[src/rtl/chunked_subtractor_if.sv]
// Operand/result handshake bundle for chunked_subtractor: operands flow master->slave,
// result and flags flow back; both directions use valid/ready.
interface chunked_subtractor_if #(
  parameter int DATA_WIDTH = 8
);
  logic                  in_valid;
  logic                  in_ready;
  logic [DATA_WIDTH-1:0] a;
  logic [DATA_WIDTH-1:0] b;
  logic                  borrow_in;
  logic                  out_valid;
  logic                  out_ready;
  logic [DATA_WIDTH-1:0] diff;
  logic                  borrow_out;
  logic                  zero;
  logic                  negative;
  logic                  overflow;

  modport master (
    output in_valid, a, b, borrow_in, out_ready,
    input  in_ready, out_valid, diff, borrow_out, zero, negative, overflow
  );

  modport slave (
    input  in_valid, a, b, borrow_in, out_ready,
    output in_ready, out_valid, diff, borrow_out, zero, negative, overflow
  );
endinterface

[src/rtl/chunked_subtractor.sv]
// Multi-cycle A - B - Bin, CHUNK_WIDTH bits per clock; result valid DATA_WIDTH/CHUNK_WIDTH clocks after accept.
// One operation in flight: in_ready only in IDLE, result held indefinitely while out_ready is low.
module chunked_subtractor #(
  parameter int DATA_WIDTH  = 8,
  parameter int CHUNK_WIDTH = 2
) (
  input  logic                clk,
  input  logic                rst,
  chunked_subtractor_if.slave bus
);
  localparam int N     = DATA_WIDTH / CHUNK_WIDTH;
  localparam int IDX_W = (N > 1) ? $clog2(N) : 1;
  localparam logic [IDX_W-1:0] LAST_IDX = IDX_W'(N - 1);

  generate
    if ((CHUNK_WIDTH < 1) || (DATA_WIDTH < 1) || ((DATA_WIDTH % CHUNK_WIDTH) != 0)) begin : g_param_check
      $error("chunked_subtractor: DATA_WIDTH must be a positive multiple of CHUNK_WIDTH");
    end
  endgenerate

  typedef enum logic [1:0] {IDLE, RUN, DONE} state_t;

  state_t                state_q, state_d;
  logic [IDX_W-1:0]      idx_q, idx_d;
  logic                  borrow_q, borrow_d;
  logic [DATA_WIDTH-1:0] a_q, a_d;
  logic [DATA_WIDTH-1:0] b_q, b_d;
  logic [DATA_WIDTH-1:0] diff_q, diff_d;
  logic                  a_msb_q, a_msb_d;
  logic                  b_msb_q, b_msb_d;
  logic                  borrow_out_q, borrow_out_d;
  logic                  zero_q, zero_d;
  logic                  negative_q, negative_d;
  logic                  overflow_q, overflow_d;

  // Operands shift right each chunk, so the active chunk is always the low slice;
  // the extra top bit of the chunk subtract is the borrow into the next chunk.
  logic [CHUNK_WIDTH:0] chunk_sub;
  assign chunk_sub = {1'b0, a_q[CHUNK_WIDTH-1:0]}
                   - {1'b0, b_q[CHUNK_WIDTH-1:0]}
                   - {{CHUNK_WIDTH{1'b0}}, borrow_q};

  always_comb begin
    state_d      = state_q;
    idx_d        = idx_q;
    borrow_d     = borrow_q;
    a_d          = a_q;
    b_d          = b_q;
    diff_d       = diff_q;
    a_msb_d      = a_msb_q;
    b_msb_d      = b_msb_q;
    borrow_out_d = borrow_out_q;
    zero_d       = zero_q;
    negative_d   = negative_q;
    overflow_d   = overflow_q;

    case (state_q)
      IDLE: begin
        if (bus.in_valid) begin
          a_d      = bus.a;
          b_d      = bus.b;
          borrow_d = bus.borrow_in;
          a_msb_d  = bus.a[DATA_WIDTH-1];
          b_msb_d  = bus.b[DATA_WIDTH-1];
          idx_d    = '0;
          state_d  = RUN;
        end
      end
      RUN: begin
        a_d      = a_q >> CHUNK_WIDTH;
        b_d      = b_q >> CHUNK_WIDTH;
        diff_d   = (diff_q >> CHUNK_WIDTH)
                 | (DATA_WIDTH'(chunk_sub[CHUNK_WIDTH-1:0]) << (DATA_WIDTH - CHUNK_WIDTH));
        borrow_d = chunk_sub[CHUNK_WIDTH];
        idx_d    = idx_q + IDX_W'(1);
        if (idx_q == LAST_IDX) begin
          idx_d        = '0;
          borrow_out_d = chunk_sub[CHUNK_WIDTH];
          zero_d       = (diff_d == '0);
          negative_d   = diff_d[DATA_WIDTH-1];
          overflow_d   = (a_msb_q != b_msb_q) && (diff_d[DATA_WIDTH-1] != a_msb_q);
          state_d      = DONE;
        end
      end
      DONE: begin
        if (bus.out_ready) begin
          state_d = IDLE;
        end
      end
      default: state_d = IDLE;
    endcase
  end

  always_ff @(posedge clk) begin
    if (rst) begin
      state_q      <= IDLE;
      idx_q        <= '0;
      borrow_q     <= 1'b0;
      a_q          <= '0;
      b_q          <= '0;
      diff_q       <= '0;
      a_msb_q      <= 1'b0;
      b_msb_q      <= 1'b0;
      borrow_out_q <= 1'b0;
      zero_q       <= 1'b0;
      negative_q   <= 1'b0;
      overflow_q   <= 1'b0;
    end else begin
      state_q      <= state_d;
      idx_q        <= idx_d;
      borrow_q     <= borrow_d;
      a_q          <= a_d;
      b_q          <= b_d;
      diff_q       <= diff_d;
      a_msb_q      <= a_msb_d;
      b_msb_q      <= b_msb_d;
      borrow_out_q <= borrow_out_d;
      zero_q       <= zero_d;
      negative_q   <= negative_d;
      overflow_q   <= overflow_d;
    end
  end

  assign bus.in_ready   = (state_q == IDLE);
  assign bus.out_valid  = (state_q == DONE);
  assign bus.diff       = diff_q;
  assign bus.borrow_out = borrow_out_q;
  assign bus.zero       = zero_q;
  assign bus.negative   = negative_q;
  assign bus.overflow   = overflow_q;
endmodule

[src/flat_wrapper.sv]
// flat-port wrapper written by rule: the top's interface ports become plain ports
module chunked_subtractor_flat 
#(
  parameter int DATA_WIDTH  = 8,
  parameter int CHUNK_WIDTH = 2
)
  (clk, rst, bus_in_valid, bus_a, bus_b, bus_borrow_in, bus_out_ready, bus_in_ready, bus_out_valid, bus_diff, bus_borrow_out, bus_zero, bus_negative, bus_overflow);
  chunked_subtractor_if #(.DATA_WIDTH(DATA_WIDTH)) bus_i ();
  input  logic clk;
  input  logic rst;
  input wire logic [$bits(bus_i.in_valid)-1:0] bus_in_valid;
  input wire logic [$bits(bus_i.a)-1:0] bus_a;
  input wire logic [$bits(bus_i.b)-1:0] bus_b;
  input wire logic [$bits(bus_i.borrow_in)-1:0] bus_borrow_in;
  input wire logic [$bits(bus_i.out_ready)-1:0] bus_out_ready;
  output wire logic [$bits(bus_i.in_ready)-1:0] bus_in_ready;
  output wire logic [$bits(bus_i.out_valid)-1:0] bus_out_valid;
  output wire logic [$bits(bus_i.diff)-1:0] bus_diff;
  output wire logic [$bits(bus_i.borrow_out)-1:0] bus_borrow_out;
  output wire logic [$bits(bus_i.zero)-1:0] bus_zero;
  output wire logic [$bits(bus_i.negative)-1:0] bus_negative;
  output wire logic [$bits(bus_i.overflow)-1:0] bus_overflow;
  assign bus_i.in_valid = bus_in_valid;
  assign bus_i.a = bus_a;
  assign bus_i.b = bus_b;
  assign bus_i.borrow_in = bus_borrow_in;
  assign bus_i.out_ready = bus_out_ready;
  assign bus_in_ready = bus_i.in_ready;
  assign bus_out_valid = bus_i.out_valid;
  assign bus_diff = bus_i.diff;
  assign bus_borrow_out = bus_i.borrow_out;
  assign bus_zero = bus_i.zero;
  assign bus_negative = bus_i.negative;
  assign bus_overflow = bus_i.overflow;
  chunked_subtractor #(.DATA_WIDTH(DATA_WIDTH), .CHUNK_WIDTH(CHUNK_WIDTH)) u_core (.clk(clk), .rst(rst), .bus(bus_i));
endmodule
[config.mk]
export PLATFORM = asap7
export DESIGN_NAME = chunked_subtractor_flat
export DESIGN_NICKNAME = d
export VERILOG_FILES = /design/src/rtl/chunked_subtractor_if.sv /design/src/rtl/chunked_subtractor.sv /design/src/flat_wrapper.sv
export SDC_FILE = /design/constraint.sdc
export NUM_CORES = 1
export LEC_CHECK = 0
export ABC_AREA = 1
export BUFFER_PORTS_ARGS = -buffer_cell BUFx2_ASAP7_75t_R
export CORE_MARGIN = 2
export CORE_UTILIZATION = 35
export CORNER = TC
export DETAILED_ROUTE_END_ITERATION = 8
export GPL_TIMING_DRIVEN = 0
export PLACE_DENSITY = 0.57
export SLEW_MARGIN = 10
export SYNTH_ARGS = -nofsm -noshare
export SYNTH_HDL_FRONTEND = slang
export SYNTH_SLANG_ARGS = --single-unit
[constraint.sdc]
# times in ps, capacitances in fF
create_clock -name clk -period 565 [get_ports clk]
set_input_delay 113 -clock clk [delete_from_list [all_inputs] [get_ports clk]]
set_output_delay 113 -clock clk [all_outputs]
set_load 2 [all_outputs]
[asap7_excerpts/config.mk]
# Some lines of asap7/config.mk
# A value set with ?= is a default, which the design's own settings replace.
export DONT_USE_CELLS          = *x1p*_ASAP7* *xp*_ASAP7*
export DONT_USE_CELLS          += SDF* ICG*
export PLACE_DENSITY ?= 0.60
export MIN_ROUTING_LAYER       ?= M2
export MIN_CLK_ROUTING_LAYER   ?= M4
export MAX_ROUTING_LAYER       ?= M7
[asap7_excerpts/tech.lef]
# Some lines of asap7/lef/asap7_tech_1x_201209.lef
LAYER M2
  TYPE ROUTING ;
  DIRECTION HORIZONTAL ;
  WIDTH 0.018 ;
  PITCH 0.045 0.036 ;
END M2
LAYER M3
  TYPE ROUTING ;
  DIRECTION VERTICAL ;
  PITCH 0.036 ;
  WIDTH 0.018 ;
END M3
LAYER M4
  TYPE ROUTING ;
  DIRECTION HORIZONTAL ;
  PITCH 0.048 ;
  WIDTH 0.024 ;
END M4
LAYER M5
  TYPE ROUTING ;
  DIRECTION VERTICAL ;
  PITCH 0.048 ;
  WIDTH 0.024 ;
END M5
LAYER M6
  TYPE ROUTING ;
  DIRECTION HORIZONTAL ;
  PITCH 0.064 ;
  WIDTH 0.032 ;
END M6
LAYER M7
  TYPE ROUTING ;
  DIRECTION VERTICAL ;
  PITCH 0.064 ;
  WIDTH 0.032 ;
  TYPE ROUTING ;
  DIRECTION VERTICAL ;
END M7
# Some lines of asap7/lef/asap7sc7p5t_28_R_1x_220121a.lef
SITE asap7sc7p5t
  CLASS CORE ;
  SIZE 0.054 BY 0.270 ;
END asap7sc7p5t
[asap7_excerpts/setRC.tcl]
# Some lines of asap7/setRC.tcl
# Resistance in kohm and capacitance in fF, per um of wire. Final timing uses extracted values instead.
set_layer_rc -layer M2 -resistance 4.62311E-02 -capacitance 1.84542E-01
set_layer_rc -layer M3 -resistance 3.63251E-02 -capacitance 1.53955E-01
set_layer_rc -layer M4 -resistance 2.03083E-02 -capacitance 1.89434E-01
set_layer_rc -layer M5 -resistance 1.93005E-02 -capacitance 1.71593E-01
set_layer_rc -layer M6 -resistance 1.18619E-02 -capacitance 1.76146E-01
set_layer_rc -layer M7 -resistance 1.25311E-02 -capacitance 1.47030E-01
set_wire_rc -signal -resistance 3.23151E-02 -capacitance 1.73323E-01
set_wire_rc -clock -resistance 5.13971E-02 -capacitance 1.44549E-01
[asap7_excerpts/cells.lib]
/* An excerpt, not the whole library; the values are those that the flow read. Cells: for some kinds
   of gate, the type with the most total area after synthesis of the first run. Some cells of the
   worst setup path after layout of the first run are included. Delay tables are given for some arcs
   of that path. Where several tables fit an arc's edges, the slowest sets its delay; tables that
   set no delay on this path are left out. Units and nominal conditions, the same in each file, are
   given once. Everything else is left out. */
/* asap7/lib/NLDM/asap7sc7p5t_AO_RVT_TT_nldm_211120.lib.gz */
library (asap7sc7p5t_AO_RVT_TT_nldm_211120) {
  delay_model : table_lookup;
  capacitive_load_unit (1,ff);
  leakage_power_unit : "1pW";
  time_unit : "1ps";
  voltage_unit : "1V";
  nom_temperature : 25;
  nom_voltage : 0.7;
  operating_conditions (PVT_0P7V_25C) {
    process : 1;
    temperature : 25;
    voltage : 0.7;
  }
  cell (AOI21x1_ASAP7_75t_R) {
    area : 0.11664;
    leakage_power () {
      value : 126.959;
    }
    pin (Y) {
      direction : output;
      function : "(!A1 * !B) + (!A2 * !B)";
      max_capacitance : 23.04;
    }
    pin (A1) {
      direction : input;
      capacitance : 1.11252;
    }
    pin (A2) {
      direction : input;
      capacitance : 0.963289;
    }
    pin (B) {
      direction : input;
      capacitance : 1.13437;
    }
  }
}
/* asap7/lib/NLDM/asap7sc7p5t_OA_RVT_TT_nldm_211120.lib.gz */
library (asap7sc7p5t_OA_RVT_TT_nldm_211120) {
  cell (OAI21x1_ASAP7_75t_R) {
    area : 0.11664;
    leakage_power () {
      value : 140.085;
    }
    pin (Y) {
      direction : output;
      function : "(!A1 * !A2) + (!B)";
      max_capacitance : 46.08;
    }
    pin (A1) {
      direction : input;
      capacitance : 1.1124;
    }
    pin (A2) {
      direction : input;
      capacitance : 0.952497;
    }
    pin (B) {
      direction : input;
      capacitance : 1.25069;
    }
  }
}
/* asap7/lib/NLDM/asap7sc7p5t_SEQ_RVT_TT_nldm_220123.lib */
library (asap7sc7p5t_SEQ_RVT_TT_nldm_220123) {
  cell (DFFHQNx1_ASAP7_75t_R) {
    area : 0.2916;
    leakage_power () {
      value : 229.737;
    }
    pin (QN) {
      direction : output;
      function : "IQN";
      max_capacitance : 46.08;
    }
    pin (CLK) {
      direction : input;
      capacitance : 0.474736;
    }
    pin (D) {
      direction : input;
      capacitance : 0.558822;
    }
    ff (IQN,IQNN) {
      clocked_on : "CLK";
      next_state : "!D";
    }
  }
}
/* asap7/lib/NLDM/asap7sc7p5t_SIMPLE_RVT_TT_nldm_211120.lib.gz */
library (asap7sc7p5t_SIMPLE_RVT_TT_nldm_211120) {
  lu_table_template (delay_template_7x7_x1) {
    variable_1 : input_net_transition;
    variable_2 : total_output_net_capacitance;
  }
  cell (FAx1_ASAP7_75t_R) {
    area : 0.20412;
    pin (CON) {
      direction : output;
      function : "(!A * !B) + (!A * !CI) + (!B * !CI)";
      max_capacitance : 46.08;
      timing () {
        related_pin : "A";
        timing_sense : negative_unate;
        timing_type : combinational;
        when : "(B * !CI)";
        cell_rise (delay_template_7x7_x1) {
          index_1 ("5, 10, 20, 40, 80, 160, 320");
          index_2 ("0.72, 1.44, 2.88, 5.76, 11.52, 23.04, 46.08");
          values ( \
            "19.4293, 25.1288, 36.4655, 59.0284, 104.088, 194.151, 374.189", \
            "21.0477, 26.8016, 38.1244, 60.7281, 105.803, 195.86, 375.887", \
            "23.9436, 29.6903, 41.0582, 63.6835, 108.712, 198.79, 378.818", \
            "29.1153, 35.0914, 46.5197, 69.115, 114.216, 204.349, 384.382", \
            "36.5732, 43.8283, 56.6794, 79.5396, 124.83, 215.014, 395.104", \
            "46.9623, 56.0466, 71.9696, 99.0218, 146.441, 236.38, 416.66", \
            "61.0116, 73.0329, 93.7554, 127.577, 184.178, 279.716, 459.814" \
          );
        }
      }
    }
    pin (SN) {
      direction : output;
      function : "(A * B * !CI) + (A * !B * CI) + (!A * B * CI) + (!A * !B * !CI)";
      max_capacitance : 46.08;
    }
    pin (A) {
      direction : input;
      capacitance : 1.82696;
    }
    pin (B) {
      direction : input;
      capacitance : 1.99671;
    }
    pin (CI) {
      direction : input;
      capacitance : 1.49446;
    }
  }
  cell (NAND2x1_ASAP7_75t_R) {
    area : 0.08748;
    leakage_power () {
      value : 91.2355;
    }
    pin (Y) {
      direction : output;
      function : "(!A) + (!B)";
      max_capacitance : 46.08;
    }
    pin (A) {
      direction : input;
      capacitance : 0.990183;
    }
    pin (B) {
      direction : input;
      capacitance : 0.990331;
    }
  }
  cell (NAND3x1_ASAP7_75t_R) {
    area : 0.16038;
    pin (Y) {
      direction : output;
      function : "(!A) + (!B) + (!C)";
      max_capacitance : 46.08;
      timing () {
        related_pin : "B";
        timing_sense : negative_unate;
        timing_type : combinational;
        cell_fall (delay_template_7x7_x1) {
          index_1 ("5, 10, 20, 40, 80, 160, 320");
          index_2 ("0.72, 1.44, 2.88, 5.76, 11.52, 23.04, 46.08");
          values ( \
            "8.4492, 10.4928, 14.5362, 22.5842, 38.6532, 70.7632, 134.962", \
            "9.80145, 11.8788, 15.9374, 23.9916, 40.0464, 72.1701, 136.338", \
            "11.6902, 14.0938, 18.4197, 26.5302, 42.5503, 74.6557, 138.92", \
            "14.3025, 17.3081, 22.3745, 31.3846, 47.615, 79.7528, 143.841", \
            "17.3113, 21.3925, 28.0772, 38.8697, 57.089, 89.4011, 153.374", \
            "19.6304, 25.4226, 34.6986, 49.3591, 71.8539, 108.411, 173.532", \
            "19.1194, 27.4655, 40.527, 60.9167, 91.2029, 136.963, 211.546" \
          );
        }
      }
    }
    pin (A) {
      direction : input;
      capacitance : 1.29358;
    }
    pin (B) {
      direction : input;
      capacitance : 1.26033;
    }
    pin (C) {
      direction : input;
      capacitance : 1.208;
    }
  }
  cell (NOR2x1_ASAP7_75t_R) {
    area : 0.08748;
    pin (Y) {
      direction : output;
      function : "(!A * !B)";
      max_capacitance : 46.08;
      timing () {
        related_pin : "B";
        timing_sense : negative_unate;
        timing_type : combinational;
        cell_rise (delay_template_7x7_x1) {
          index_1 ("5, 10, 20, 40, 80, 160, 320");
          index_2 ("0.72, 1.44, 2.88, 5.76, 11.52, 23.04, 46.08");
          values ( \
            "8.21993, 11.1629, 16.8677, 28.0452, 50.4656, 95.2178, 184.709", \
            "9.71345, 12.7294, 18.3724, 29.6078, 52.0548, 96.8005, 186.4", \
            "12.2779, 15.8252, 21.623, 32.8967, 55.2697, 99.886, 189.438", \
            "15.6756, 20.4139, 27.8606, 39.4473, 61.8779, 106.531, 195.971", \
            "19.9003, 26.358, 36.3008, 51.8688, 75.5422, 120.47, 208.914", \
            "25.2662, 33.8815, 47.4124, 68.0857, 99.8104, 147.629, 237.408", \
            "31.9081, 43.0836, 61.2083, 89.1961, 132.093, 195.567, 292.277" \
          );
        }
      }
    }
    pin (A) {
      direction : input;
      capacitance : 1.00136;
    }
    pin (B) {
      direction : input;
      capacitance : 1.01718;
    }
  }
}
# ---- After elaboration in Yosys (flattened, before gate mapping)
# Index checks and enable logic that the tools add are counted.
dict set report totals {
  register_bits 35
  latch_bits 0
  ramBits 0
  rom_bits 0
  output_inout_bits 14
  word_cells 45
  mem_count 0
}
dict set report classes {
  add_sub_neg 3
  n_mul 0
  div_mod_pow 0
  order_cmp 0
  n_eq_ne 8
  n_shift 0
  muxes 13
  bitwise_logic 1
  reduce_logical 8
}
# cell n
set op_table {}
lappend op_table {{8-bit one-hot mux with 2 select lines} 2}
lappend op_table {{8-bit two-way mux} 2}
lappend op_table {{2-bit two-way mux} 5}
lappend op_table {{8-bit zero test} 1}
lappend op_table {{6-bit by 8-bit OR with 8-bit output} 1}
lappend op_table {{2-bit one-hot mux with 3 select lines} 1}
lappend op_table {{2-bit AND reduction} 3}
lappend op_table {{2-bit == test, second input constant} 2}
lappend op_table {{2-bit != test, second input constant} 2}
lappend op_table {{2-bit one-hot mux with 2 select lines} 1}
lappend op_table {{3-bit AND reduction} 1}
lappend op_table {{2-bit by 2-bit subtractor with 3-bit output} 1}
lappend op_table {{3-bit by 1-bit subtractor with 3-bit output} 1}
lappend op_table {{2-bit by 1-bit adder with 2-bit output, second input constant} 1}
lappend op_table {{2-bit by 1-bit == test with 1-bit output, second input constant} 1}
lappend op_table {{2-bit zero test} 1}
lappend op_table {{1-bit != test} 2}
lappend op_table {{2-bit by 1-bit != test with 1-bit output, second input constant} 1}
lappend op_table {{1-bit one-hot mux with 2 select lines} 1}
lappend op_table {{2-bit nonzero test} 1}
lappend op_table {{1-bit logical AND} 1}
lappend op_table {{1-bit two-way mux} 1}

# ---- Depth between registers and ports, before layout
# Gate-level depths: netlist of the first run.
dict set report depth {
  word_depth 5
  depth_mapped 8
  depth_no_buf 8
}

# ---- Worst setup path after synthesis of the first run
# Ideal clock, no wire load.
dict set report synth_path {
  path_type {register to register}
  from {register u_core.b_q[0]}
  to {register u_core.overflow_q (netlist: u_core.bus.overflow)}
  t_arrival_ps 277.4
  setup_slack_ps 267.0
  stages_incl_launch_ff 9
  n_path_buf 0
  cell_sequence {DFFHQNx1 > INVx1 > FAx1 > FAx1 > INVx1 > NAND3x1 > NAND2x1 > NOR2x1 > NOR2x1}
}
dict set report synth_via {
  elab_chain_len 5
}
# element line
set synth_lines {}
lappend synth_lines {{start, declared} chunked_subtractor.sv:27} ;# logic [DATA_WIDTH-1:0] b_q, b_d;
lappend synth_lines {{start signal, assigned} chunked_subtractor.sv:100} ;# b_q <= '0;
lappend synth_lines {{start signal, assigned} chunked_subtractor.sv:113} ;# b_q <= b_d;
lappend synth_lines {{2-bit by 2-bit subtractor with 3-bit output} chunked_subtractor.sv:40} ;# - {1'b0, b_q[CHUNK_WIDTH-1:0]}
lappend synth_lines {{3-bit by 1-bit subtractor with 3-bit output} chunked_subtractor.sv:41} ;# - {{CHUNK_WIDTH{1'b0}}, borrow_q};
lappend synth_lines {{6-bit by 8-bit OR with 8-bit output} chunked_subtractor.sv:73} ;# | (DATA_WIDTH'(chunk_sub[CHUNK_WIDTH-1:0]) << (DATA_WIDTH - CHUNK_WIDTH));
lappend synth_lines {{1-bit != test} chunked_subtractor.sv:81} ;# overflow_d = (a_msb_q != b_msb_q) && (diff_d[DATA_WIDTH-1] != a_msb_q);
lappend synth_lines {{1-bit logical AND} chunked_subtractor.sv:81}
lappend synth_lines {{end signal, assigned} chunked_subtractor.sv:120} ;# overflow_q <= overflow_d;
lappend synth_lines {{end, declared} chunked_subtractor.sv:34} ;# logic overflow_q, overflow_d;
# Every way passes these cells.
# A chain may end at the register's enable or synchronous reset.

# ---- Worst setup path in the final report of the first run
# Same ends and word-level chain as after synthesis.

# ---- Use of the excerpt's cells after synthesis of the first run
# cell_type n total_area_um2
set synth_cell_usage {}
lappend synth_cell_usage {DFFHQNx1 35 10.206}
lappend synth_cell_usage {NAND2x1 46 4.024}
lappend synth_cell_usage {AOI21x1 29 3.383}
lappend synth_cell_usage {OAI21x1 19 2.216}
lappend synth_cell_usage {NOR2x1 8 0.700}
lappend synth_cell_usage {FAx1 2 0.408}
lappend synth_cell_usage {NAND3x1 2 0.321}
lappend synth_cell_usage {{other types (15)} 85 6.430}
lappend synth_cell_usage {total 226 27.687}

# ---- Cell delays on the worst setup path of the routed design of the first run
# Extracted parasitics: loads include the wires, and delays are computed at the effective capacitance, not at the whole load.
dict set report layout_launch {
  path_type {register to register}
  launch_clk_at_ps 53.2
}
# cell_type arc edges wire_delay_in_ps input_slew_ps fanout load_fF arc_delay_ps
set layout_arcs {}
lappend layout_arcs {DFFHQNx1 {CLK -> QN} {rise -> rise} 0.0 35.8 1 0.63 55.5}
lappend layout_arcs {INVx1 {A -> Y} {rise -> fall} 0.0 16.7 2 3.20 18.1}
lappend layout_arcs {FAx1 {A -> CON} {fall -> rise} 0.4 25.6 1 1.56 32.1}
lappend layout_arcs {FAx1 {CI -> SN} {rise -> fall} 0.1 48.6 4 4.09 112.2}
lappend layout_arcs {INVx1 {A -> Y} {fall -> rise} 0.5 122.3 2 2.43 42.2}
lappend layout_arcs {NAND3x1 {B -> Y} {rise -> fall} 0.1 50.3 1 1.17 17.1}
lappend layout_arcs {NAND2x1 {B -> Y} {fall -> rise} 0.1 18.1 1 1.23 15.1}
lappend layout_arcs {NOR2x1 {B -> Y} {rise -> fall} 0.1 19.7 1 1.05 13.0}
lappend layout_arcs {NOR2x1 {B -> Y} {fall -> rise} 0.0 21.6 1 0.61 12.0}
dict set report layout_capture {
  t_arrival_ps 372.0
  required_ps 606.0
  setup_slack_ps 234.1
}

==> results of run 1 <==
## logic make-up after synthesis
group | count (synthesis) | share of synthesized area
and+or+nand+nor | 78 | 0.258
DFF | 35 | 0.369
adders and majority gates | 2 | 0.0147
buffers and inverters | 51 | 0.117
AOI/OAI and AO/OA | 60 | 0.241
## stage by stage
step           total power [µW]  cell area [µm²]  hold slack [ps]   util  instances
6_report                    176             32.8             56.3  0.431        332
5_1_grt                     183             32.8             59.9  0.431        332
2_1_floorplan               124             27.7             56.7      -        226
4_1_cts                     178             32.8             57.1  0.431        332
3_5_place_dp                133             32.0             59.3  0.421        324
3_3_place_gp                133             32.0             59.0  0.421        324
## layout make-up
cell class                      count  area, µm²
Multi-Input combinational cell    140       14.2
Buffer                             10       1.39
Sequential cell                    35       10.2
Fill cell                         448       43.3
Tap cell                           64       1.87
Clock inverter                      1     0.0729
Inverter                           41       1.87
Clock buffer                        7      0.685
Timing Repair Buffer               34       2.48
## path summary, 6_finish.rpt
| path | to |
|---|---|
| worst max-delay path | u_core.bus.overflow |
| worst min-delay path | u_core.bus.diff[2] |
| worst max register to register | u_core.bus.overflow |
| worst min register to register | u_core.bus.diff[2] |
## per-layer routing
metal | global-route usage | vias up | part of all wire
M5 | 0.0191 | 0 | 0.067
M6 | 0 | 0 | 0
M4 | 0.0160 | 26 | 0.067
M7 | 0 | - | 0
M3 | 0.0770 | 54 | 0.45
M2 | 0.0843 | 881 | 0.41
M1 | - | 768 | -
## registers in the layout, indices dropped and copies added (netlist names)
register,cells
u_core.bus.overflow,1
u_core.idx_q,2
u_core.b_q,8
u_core.bus.borrow_out,1
u_core.b_msb_q,1
u_core.bus.diff,8
u_core.a_q,8
u_core.bus.negative,1
u_core.state_q,2
u_core.borrow_q,1
u_core.bus.zero,1
u_core.a_msb_q,1
## cell usage in the layout (no fill, tap or decap)
master / netlist / routed
AND2x2: 16 / 16
AND3x1: 2 / 2
AO21x1: 10 / 10
AOI21x1: 29 / 29
BUFx10: 0 / 1
BUFx12f: 1 / 1
BUFx2: 1 / 40
BUFx3: 1 / 1
BUFx4f: 2 / 3
BUFx6f: 5 / 5
DFFHQNx1: 35 / 35
FAx1: 2 / 2
INVx1: 39 / 39
INVx3: 1 / 2
INVx4: 1 / 1
NAND2x1: 46 / 46
NAND2x2: 1 / 1
NAND3x1: 2 / 2
NOR2x1: 8 / 8
NOR2x2: 2 / 2
OA21x2: 2 / 2
OAI21x1: 19 / 19
OR2x2: 1 / 1
## power breakdown
group / total (µW) / leakage, µW / internal (µW) / switching [µW]
Combinational: 45.3 / 0.0175 / 18.8 / 26.5
Sequential: 84.2 / 0.00786 / 79.8 / 4.32
Clock: 46.1 / 0.000861 / 20.3 / 25.8
Total: 176 / 0.0262 / 119 / 56.6
==> results.md, run 1 <==
- Status: complete, no violations
- Clock slew at reported path FFs: roughly 36 ps
- Post-synth top area share: 0.369
- Buffers on Ports: 34
- Minimum clock period: about 330 ps
- Pre-CTS setup slack: about 230 ps
- Leak pwr: ~0.026 µW
- Synth cell types: 22
- Power density over cell area: between 5000 and 6000 mW/mm²
- Worst-path cell chain: INVx1, FAx1, FAx1, INVx1, NAND3x1, NAND2x1, NOR2x1, NOR2x1
- Synthesized Nets: roughly 250
- Top cells by count, synth: NAND2x1 (46), INVx1 (39), DFFHQNx1 (35), AOI21x1 (29), OAI21x1 (19)
- DR WL M4: 34 µm
- DRT Pass-1 Iters: 3
- M3 routed WL: about 230 µm
- Vias/cell: 5.21
- R2r setup slk: 234 ps
- Initial Utilization: 0.364
- Synth Warn #: 1
- CTS tree: built
- First-pass GRT wire length: 852 µm
- Largest net degree at the start of global routing: 12
- Share of cells above drive strength 1: 0.284
- Max-cap violations: 0
- Longest Clk Path Bufs: 2
- Average size of a mapped cell: approximately 0.12 µm²
- Clk sinks: 35
- Main area contributors after synthesis: DFFHQNx1 (37%), NAND2x1 (15%), AOI21x1 (12%), OAI21x1 (8.0%), INVx1 (6.2%)
- Kind of critical path: register to register
- Via count: roughly 1700
- # hold bufs at CTS: 0
- Yosys reg bits: 35
- Final number of setup-violating endpoints: 0
- Count of pins over their slew limit: 0
- Die Y: between 10 and 15 µm
- Antenna-violating nets left: 0
- RSZ-0062 raised after global routing: no
- CTS buffer count: 5
- Layout Nets: 290
- Crit-path max cell delay: ~110 ps
- Post-cts resize count: 0
- Routed WL: around 500 µm
- Worst-Margin Slew: between 100 and 150 ps
- Overall die width: ~13 µm
- Die area: roughly 170 µm²
- Wire length per cell: between 1.5 and 2 µm
- Vias in the first global route: between 1500 and 2000
- Critical path fanouts, max: 4
- Clock Latency Late Sink: around 53 ps
- Root Driver: BUFx2
- Critical Path Start Type: register
- Worst Reg-to-Reg Cells: 8
- M2 Wirelength: between 200 and 250 µm
- Hold Vio Cnt, Final: 0
- GRT Total Usage: 0.0402
- # DRC: 0
- Ys async rst share: 0
- Htree depth: 2
- CP bufs+invs: 2
- Worst Path Required: 606 ps
- Cell family with most CP delay: adder cells
- Ys flop type: DFFHQNx1
- Worst Setup End Kind: register
- Ant diodes: 0
- HP Start: u_core.bus.diff[4]
- Sum Neg Setup Slack: 0 ps
- Worst setup path start: u_core.b_q[0]
- Max Clk Rate: ~3.0 GHz
- Post-DP HPWL: 407 µm
- Worst VDD drop: approximately 1 mV
- Levels on crit path: 8
- Boundary pin count: 35
- Routability congestion estimate: about 0.54
- Hold Path Class: register to register
- Slowest stage cell, crit path: FAx1
- Netlist Area Pre-Place: 27.7 µm²
- Initial drt markers: 29
- Relative slew margins: 0.600
- Clk_skew: between 5 and 6 ps
- Cells after synthesis: 226
- Final period util: 0.586
- Row count: 32
- GR Overflow Total: 0
- Area of the core: 76.0 µm²
- Number of post-CTS setup repair buffers: 0
- Seq/Total Area, Yosys: 0.369
- Cell count of the worst hold path: 1
- Arrival @ worst endpoint: around 370 ps
- Area grow syn2layout: 18.4%
- Worst r2r src: u_core.b_q[0]
- Cell taking the most area after synthesis: DFFHQNx1
- Top-count cell post-synth: NAND2x1
- Final WS setup: 234 ps
(Power assumes the default switching activity.)
==> run 2: changes to the inputs <==
--- a/config.mk
+++ b/config.mk
@@ -12,7 +12,7 @@
 export CORNER = TC
 export DETAILED_ROUTE_END_ITERATION = 8
 export GPL_TIMING_DRIVEN = 0
-export PLACE_DENSITY = 0.57
+export PLACE_DENSITY = 0.59
 export SLEW_MARGIN = 10
 export SYNTH_ARGS = -nofsm -noshare
 export SYNTH_HDL_FRONTEND = slang
==> constraint.sdc (replaced) <==
# times in ps, capacitances in fF
create_clock -name clk -period 280 [get_ports clk]
set_input_delay 56 -clock clk [delete_from_list [all_inputs] [get_ports clk]]
set_output_delay 56 -clock clk [all_outputs]
set_load 2 [all_outputs]
==> run 2 against run 1 <==
  * Die area unchanged
  * Non-clock buffer count up 1
  * Final cell count increased by 0.30%
  * Clock-buffer cell count up 1
  * Clock power increased by 93%
  * Power is 100% higher
  * Hold slack worse by 33 ps
  * Global-route usage fell by 0.12 points
  * Utilization rose by 0.077 points
  * Via count grew 1.6%
  * Largest power group unchanged
==> results.md, run 2 (synthesis results as in run 1) <==
- # hold bufs at CTS: 0 (unchanged)
- Power density over cell area: 10700 mW/mm² (was 5360 mW/mm²)
- Layout Nets: 291 (was 290)
- Max Clk Rate: 3.66 GHz (was 3.02 GHz)
- Buffers on Ports: 34 (unchanged)
- Worst Path Required: 321 ps (was 606 ps)
- Hold Path Class: input pin to register (was register to register)
- Row count: 32 (unchanged)
- Overall die width: 12.9 µm (unchanged)
- Ant diodes: 0 (unchanged)
- Die area: 166 µm² (unchanged)
- Reg-to-Reg End: u_core.bus.overflow (unchanged)
- CTS buffer count: 5 (unchanged)
- Pre-CTS setup slack: -52.7 ps (was 234 ps)
- GRT Total Usage: 0.0389 (was 0.0402)
- Commonest non-fill, non-tap cell in the layout: NAND2x1 (unchanged)
- Arrival @ worst endpoint: 315 ps (was 372 ps)
- First-pass GRT wire length: 824 µm (was 852 µm)
- Antenna-violating nets left: 0 (unchanged)
- Area grow syn2layout: 18.6% (was 18.4%)
- Worst-Margin Slew: 76.4 ps (was 128 ps)
- Vias in the first global route: 1679 (was 1724)
- Count of pins over their slew limit: 0 (unchanged)
- Relative slew margins: 0.761 (was 0.600)
- Area of the core: 76.0 µm² (unchanged)
- # fillers: 430 (was 448)
- Largest net degree at the start of global routing: 11 (was 12)
- Worst Setup EP: u_core.bus.overflow (unchanged)
- Htree depth: 2 (unchanged)
- Die Y: 12.9 µm (unchanged)
- Tot Pwr: 353 µW (was 176 µW)
- Max-cap violations: 0 (unchanged)
- Leak pwr: 0.0263 µW (was 0.0262 µW)
- Minimum clock period: 274 ps (was 331 ps)
- Clock slew at reported path FFs: 33 ps (was 36 ps)
- Clk_skew: 5.25 ps (was 5.58 ps)
- Via count: 1757 (was 1729)
- Routability congestion estimate: 0.546 (was 0.541)
- Worst Reg-to-Reg Cells: 7 (was 8)
- Fin area: 32.8 µm² (about the same)
- Vias/cell: 5.28 (was 5.21)
- Register area: 10.2 µm² (unchanged)
- Hold Vio Cnt, Final: 0 (unchanged)
- Worst VDD drop: 2.27 mV (was 1.01 mV)
- Critical path fanouts, max: 2 (was 4)
- Critical Path Start Type: register (unchanged)
- Area after DPL: 32.0 µm² (unchanged)
- Final number of setup-violating endpoints: 0 (unchanged)
- M2 Wirelength: 212 µm (was 207 µm)
- CTS tree: built (unchanged)
- DRT Pass-1 Iters: 3 (unchanged)
- GR Overflow Total: 0 (unchanged)
- Final period util: 0.977 (was 0.586)
- Status: complete, no violations (unchanged)
- Worst Setup End Kind: register (unchanged)
- Initial drt markers: 27 (was 29)
- Root Driver: BUFx2 (unchanged)
- R2r setup slk: 6 ps (was 234 ps)
- Initial Utilization: 0.364 (unchanged)
- Post-DP HPWL: 397 µm (was 407 µm)
- RSZ-0062 raised after global routing: yes (was no)
- Routed WL: 501 µm (was 505 µm)
- Commonest cells after routing, fill and taps aside: NAND2x1 (46), BUFx2 (42), INVx1 (38) (was NAND2x1 (46), BUFx2 (40), INVx1 (39))
- Boundary pin count: 35 (unchanged)
- Clk sinks: 35 (unchanged)
- Wire length per cell: 1.50 µm (was 1.52 µm)
- DR WL M4: 25 µm (was 34 µm)
- Multi-input gate area: 14.2 µm² (unchanged)
- Worst r2r src: u_core.a_q[0] (was u_core.b_q[0])
- Final WS setup: 6.44 ps (was 234 ps)
- Clock Latency Late Sink: 53 ps (about the same)
- Kind of critical path: register to register (unchanged)
- M3 routed WL: 226 µm (was 228 µm)
- Share of cells above drive strength 1: 0.290 (was 0.284)
- Worst setup path start: u_core.a_q[0] (was u_core.b_q[0])
- Longest Clk Path Bufs: 2 (unchanged)
- # DRC: 0 (unchanged)
==> run 2: stage by stage <==
step                       util  hold slack [ps]  TNS (ps)  instances
final                     0.432             23.4         0        333
after global routing      0.432             19.1     -5.76        333
after CTS                 0.432             21.4         0        333
after detailed placement  0.421             60.1      -107        324
after global placement    0.421             59.2      -108        324
after floorplan               -             56.7     -18.0        226
==> run 2: final cells by class <==
type / instances / area share
buffer: 10 / 0.0422
clock buffer: 8 / 0.0217
inverter: 41 / 0.0573
multi-input combinational: 140 / 0.433
sequential: 35 / 0.311
tap: 64 / 0.0568
timing repair buffer: 35 / 0.0781
==> run 2: worst max-delay path, stage by stage, from the launching register on <==
cell	delay, ps
DFFHQNx1	68
FAx1	40
FAx1	71
INVx1	30
NAND3x1	15
NAND2x1	14
NOR2x1	13
NOR2x1	12
==> run 2: how the worst min path moves through the flow <==
stage	cells past startpoint	end	slack, ps	start
final	3	u_core.b_q[6]	23	bus_b[6]
after global routing	3	u_core.a_q[6]	19	bus_a[6]
after CTS	3	u_core.b_q[6]	21	bus_b[6]
after detailed placement	1	u_core.a_msb_q	60	u_core.a_msb_q
after global placement	1	u_core.a_msb_q	59	u_core.a_msb_q
after floorplan	1	u_core.b_msb_q	57	u_core.b_msb_q
==> run 2: power by group <==
part           internal [µW]  switching [µW]
sequential               161            8.78
combinational           39.5            54.0
clock                   40.0            49.2
total                    241             112
==> run 2: what timing repair did <==
action	in CTS	in global routing
resized for setup	0	1
pin swaps	1	1
endpoints found under the setup margin	4	2
setup buffers	1	0
endpoints found under the hold margin	0	0
==> run 2: metal layers <==
metal,vias up,part of all wire,GRT usage
M1,770,-,-
M2,905,0.42,0.0838
M3,50,0.45,0.0730
M4,32,0.050,0.0122
M5,0,0.074,0.0218
M6,0,0,0
M7,-,0,0
==> run 3: changes to the inputs <==
--- a/config.mk
+++ b/config.mk
@@ -13,6 +13,7 @@
 export DETAILED_ROUTE_END_ITERATION = 8
 export GPL_TIMING_DRIVEN = 0
 export PLACE_DENSITY = 0.59
+export REMOVE_ABC_BUFFERS = 1
 export SLEW_MARGIN = 10
 export SYNTH_ARGS = -nofsm -noshare
 export SYNTH_HDL_FRONTEND = slang
==> run 3 against run 2 <==
  * Final cell count is 2.7% lower
  * Clock skew down 1.2 ps
  * First-iteration DRC count down 44%
  * Power decreased by 6.8%
  * Largest cell class unchanged
==> results.md, run 3 (synthesis results as in run 1) <==
- Placed cell count: 316 (was 324)
- Buffers on Ports: 34 (unchanged)
- Root Driver: BUFx2 (unchanged)
- Worst setup path start: u_core.state_q[0] (was u_core.a_q[0])
- Post-DP HPWL: 346 µm (was 397 µm)
- Worst r2r src: u_core.state_q[0] (was u_core.a_q[0])
- Hold WS: 25.6 ps (was 23.4 ps)
- Worst VDD drop: 2.13 mV (was 2.27 mV)
- Count of pins over their slew limit: 0 (unchanged)
- Power density over cell area: 10400 mW/mm² (was 10700 mW/mm²)
- Row count: 32 (unchanged)
- Reg-to-Reg End: u_core.bus.overflow (unchanged)
- Max Clk Rate: 3.71 GHz (was 3.66 GHz)
- Commonest non-fill, non-tap cell in the layout: NAND2x1 (unchanged)
- Die Y: 12.9 µm (unchanged)
- CTS tree: built (unchanged)
- Max-cap violations: 0 (unchanged)
- Minimum clock period: 270 ps (was 274 ps)
- First-pass GRT wire length: 762 µm (was 824 µm)
- R2r setup slk: 10 ps (was 6 ps)
- Clk_skew: 4.09 ps (was 5.25 ps)
- Critical path fanouts, max: 22 (was 2)
- Layout Nets: 284 (was 291)
- Initial drt markers: 15 (was 27)
- Kind of critical path: register to register (unchanged)
- Worst Setup EP: u_core.bus.overflow (unchanged)
- Status: complete, no violations (unchanged)
- CTS buffer count: 5 (unchanged)
- GRT Total Usage: 0.0356 (was 0.0389)
- Routability congestion estimate: 0.512 (was 0.546)
- Area grow syn2layout: 14.5% (was 18.6%)
- Final cell count without fillers: 324 (was 333)
- Overall die width: 12.9 µm (unchanged)
- Wire length per cell: 1.40 µm (was 1.50 µm)
- Tot Pwr: 329 µW (was 353 µW)
- Die area: 166 µm² (unchanged)
- Htree depth: 2 (unchanged)
- Ant diodes: 0 (unchanged)
- Clock Latency Late Sink: 51 ps (was 53 ps)
- Boundary pin count: 35 (unchanged)
- Worst-Margin Slew: 131 ps (was 76.4 ps)
- # hold bufs at CTS: 0 (unchanged)
- Longest Clk Path Bufs: 2 (unchanged)
- DRT Pass-1 Iters: 3 (unchanged)
- Most numerous cell on the critical path: NOR2x1
- Worst Reg-to-Reg Cells: 4 (was 7)
- Commonest cells after routing, fill and taps aside: NAND2x1 (46), BUFx2 (40), INVx1 (36) (was NAND2x1 (46), BUFx2 (42), INVx1 (38))
- Leak pwr: 0.0246 µW (was 0.0263 µW)
- Vias in the first global route: 1698 (was 1679)
- Arrival @ worst endpoint: 312 ps (was 315 ps)
- Worst-path cell chain: NOR2x2, NAND2x1, NOR2x1, NOR2x1 (was FAx1, FAx1, INVx1, NAND3x1, NAND2x1, NOR2x1, NOR2x1)
- Share of cells above drive strength 1: 0.273 (was 0.290)
- Crit-path max cell delay: 88 ps (was 71 ps)
- Clock slew at reported path FFs: 31 ps (was 33 ps)
- Initial Utilization: 0.364 (unchanged)
- # fillers: 423 (was 430)
- Worst Setup End Kind: register (unchanged)
- Routed WL: 455 µm (was 501 µm)
- Largest net degree at the start of global routing: 25 (was 11)
- Area of the core: 76.0 µm² (unchanged)
- Via count: 1684 (was 1757)
- Worst Path Required: 322 ps (was 321 ps)
- Vias/cell: 5.20 (was 5.28)
- Clk sinks: 35 (unchanged)
- # DRC: 0 (unchanged)
- Fin util: 0.417 (was 0.432)
- Hold Path Class: input pin to register (unchanged)
- Antenna-violating nets left: 0 (unchanged)
- Critical Path Start Type: register (unchanged)
- Hold Vio Cnt, Final: 0 (unchanged)
- GR Overflow Total: 0 (unchanged)
- Final number of setup-violating endpoints: 0 (unchanged)
- RSZ-0062 raised after global routing: yes (unchanged)
- Slowest stage cell, crit path: DFFHQNx1 (was FAx1)
- Final period util: 0.963 (was 0.977)
- Relative slew margins: 0.592 (was 0.761)
-- run 3: power breakdown --
part,total (µW),internal (µW),switching (µW)
Combinational,91.1,38.6,52.4
Clock,67.3,21.9,45.5
Sequential,170,161,8.88
Total,329,222,107
-- run 3: worst min path at each step --
stage                              start              to  slack, ps  cells past startpoint
after floorplan                      rst   u_core.a_q[6]         51                      1
after global placement    u_core.b_msb_q  u_core.b_msb_q         60                      1
after detailed placement  u_core.b_msb_q  u_core.b_msb_q         60                      1
after CTS                       bus_a[6]   u_core.a_q[6]         24                      3
after global routing            bus_a[6]   u_core.a_q[6]         22                      3
final                           bus_a[6]   u_core.a_q[6]         26                      3
-- run 3: stage by stage --
stage / setup TNS [ps] / worst slack [ps] / cell area [µm²]
floorplan: -190 / -26.5 / 26.3
global placement: -959 / -60.5 / 30.6
detailed placement: -718 / -54.2 / 31.0
CTS: 0 / 5.75 / 31.7
global route: -4.44 / -4.41 / 31.7
finish: 0 / 10.4 / 31.7
-- run 3: cell type report --
| type | instances | area (µm²) | area share |
|---|---|---|---|
| sequential | 35 | 10.2 | 0.322 |
| tap | 64 | 1.87 | 0.0589 |
| timing repair buffer | 38 | 3.06 | 0.0966 |
| inverter | 41 | 1.91 | 0.0602 |
| clock buffer | 6 | 0.437 | 0.0138 |
| multi-input combinational | 140 | 14.2 | 0.449 |
-- run 3: metal layers --
metal  up-vias  track usage  routed length [µm]
M7           -            0                   0
M1         754            -                   -
M5           0       0.0118                  19
M6           0            0                   0
M3          50       0.0666                 201
M2         857       0.0781                 197
M4          23       0.0179                  37
-- run 3: worst max-delay path, delay by kind of cell, from the launching register on --
family | cells | cell delay [ps]
DFF | 1 | 88
and+or+nand+nor | 4 | 170
-- run 3: what timing repair did --
item	in CTS	in global routing
setup buffers	2	0
pin swaps	1	4
gates resized for setup	0	3
endpoints found under the hold margin	0	0
setup endpoints to repair	4	4
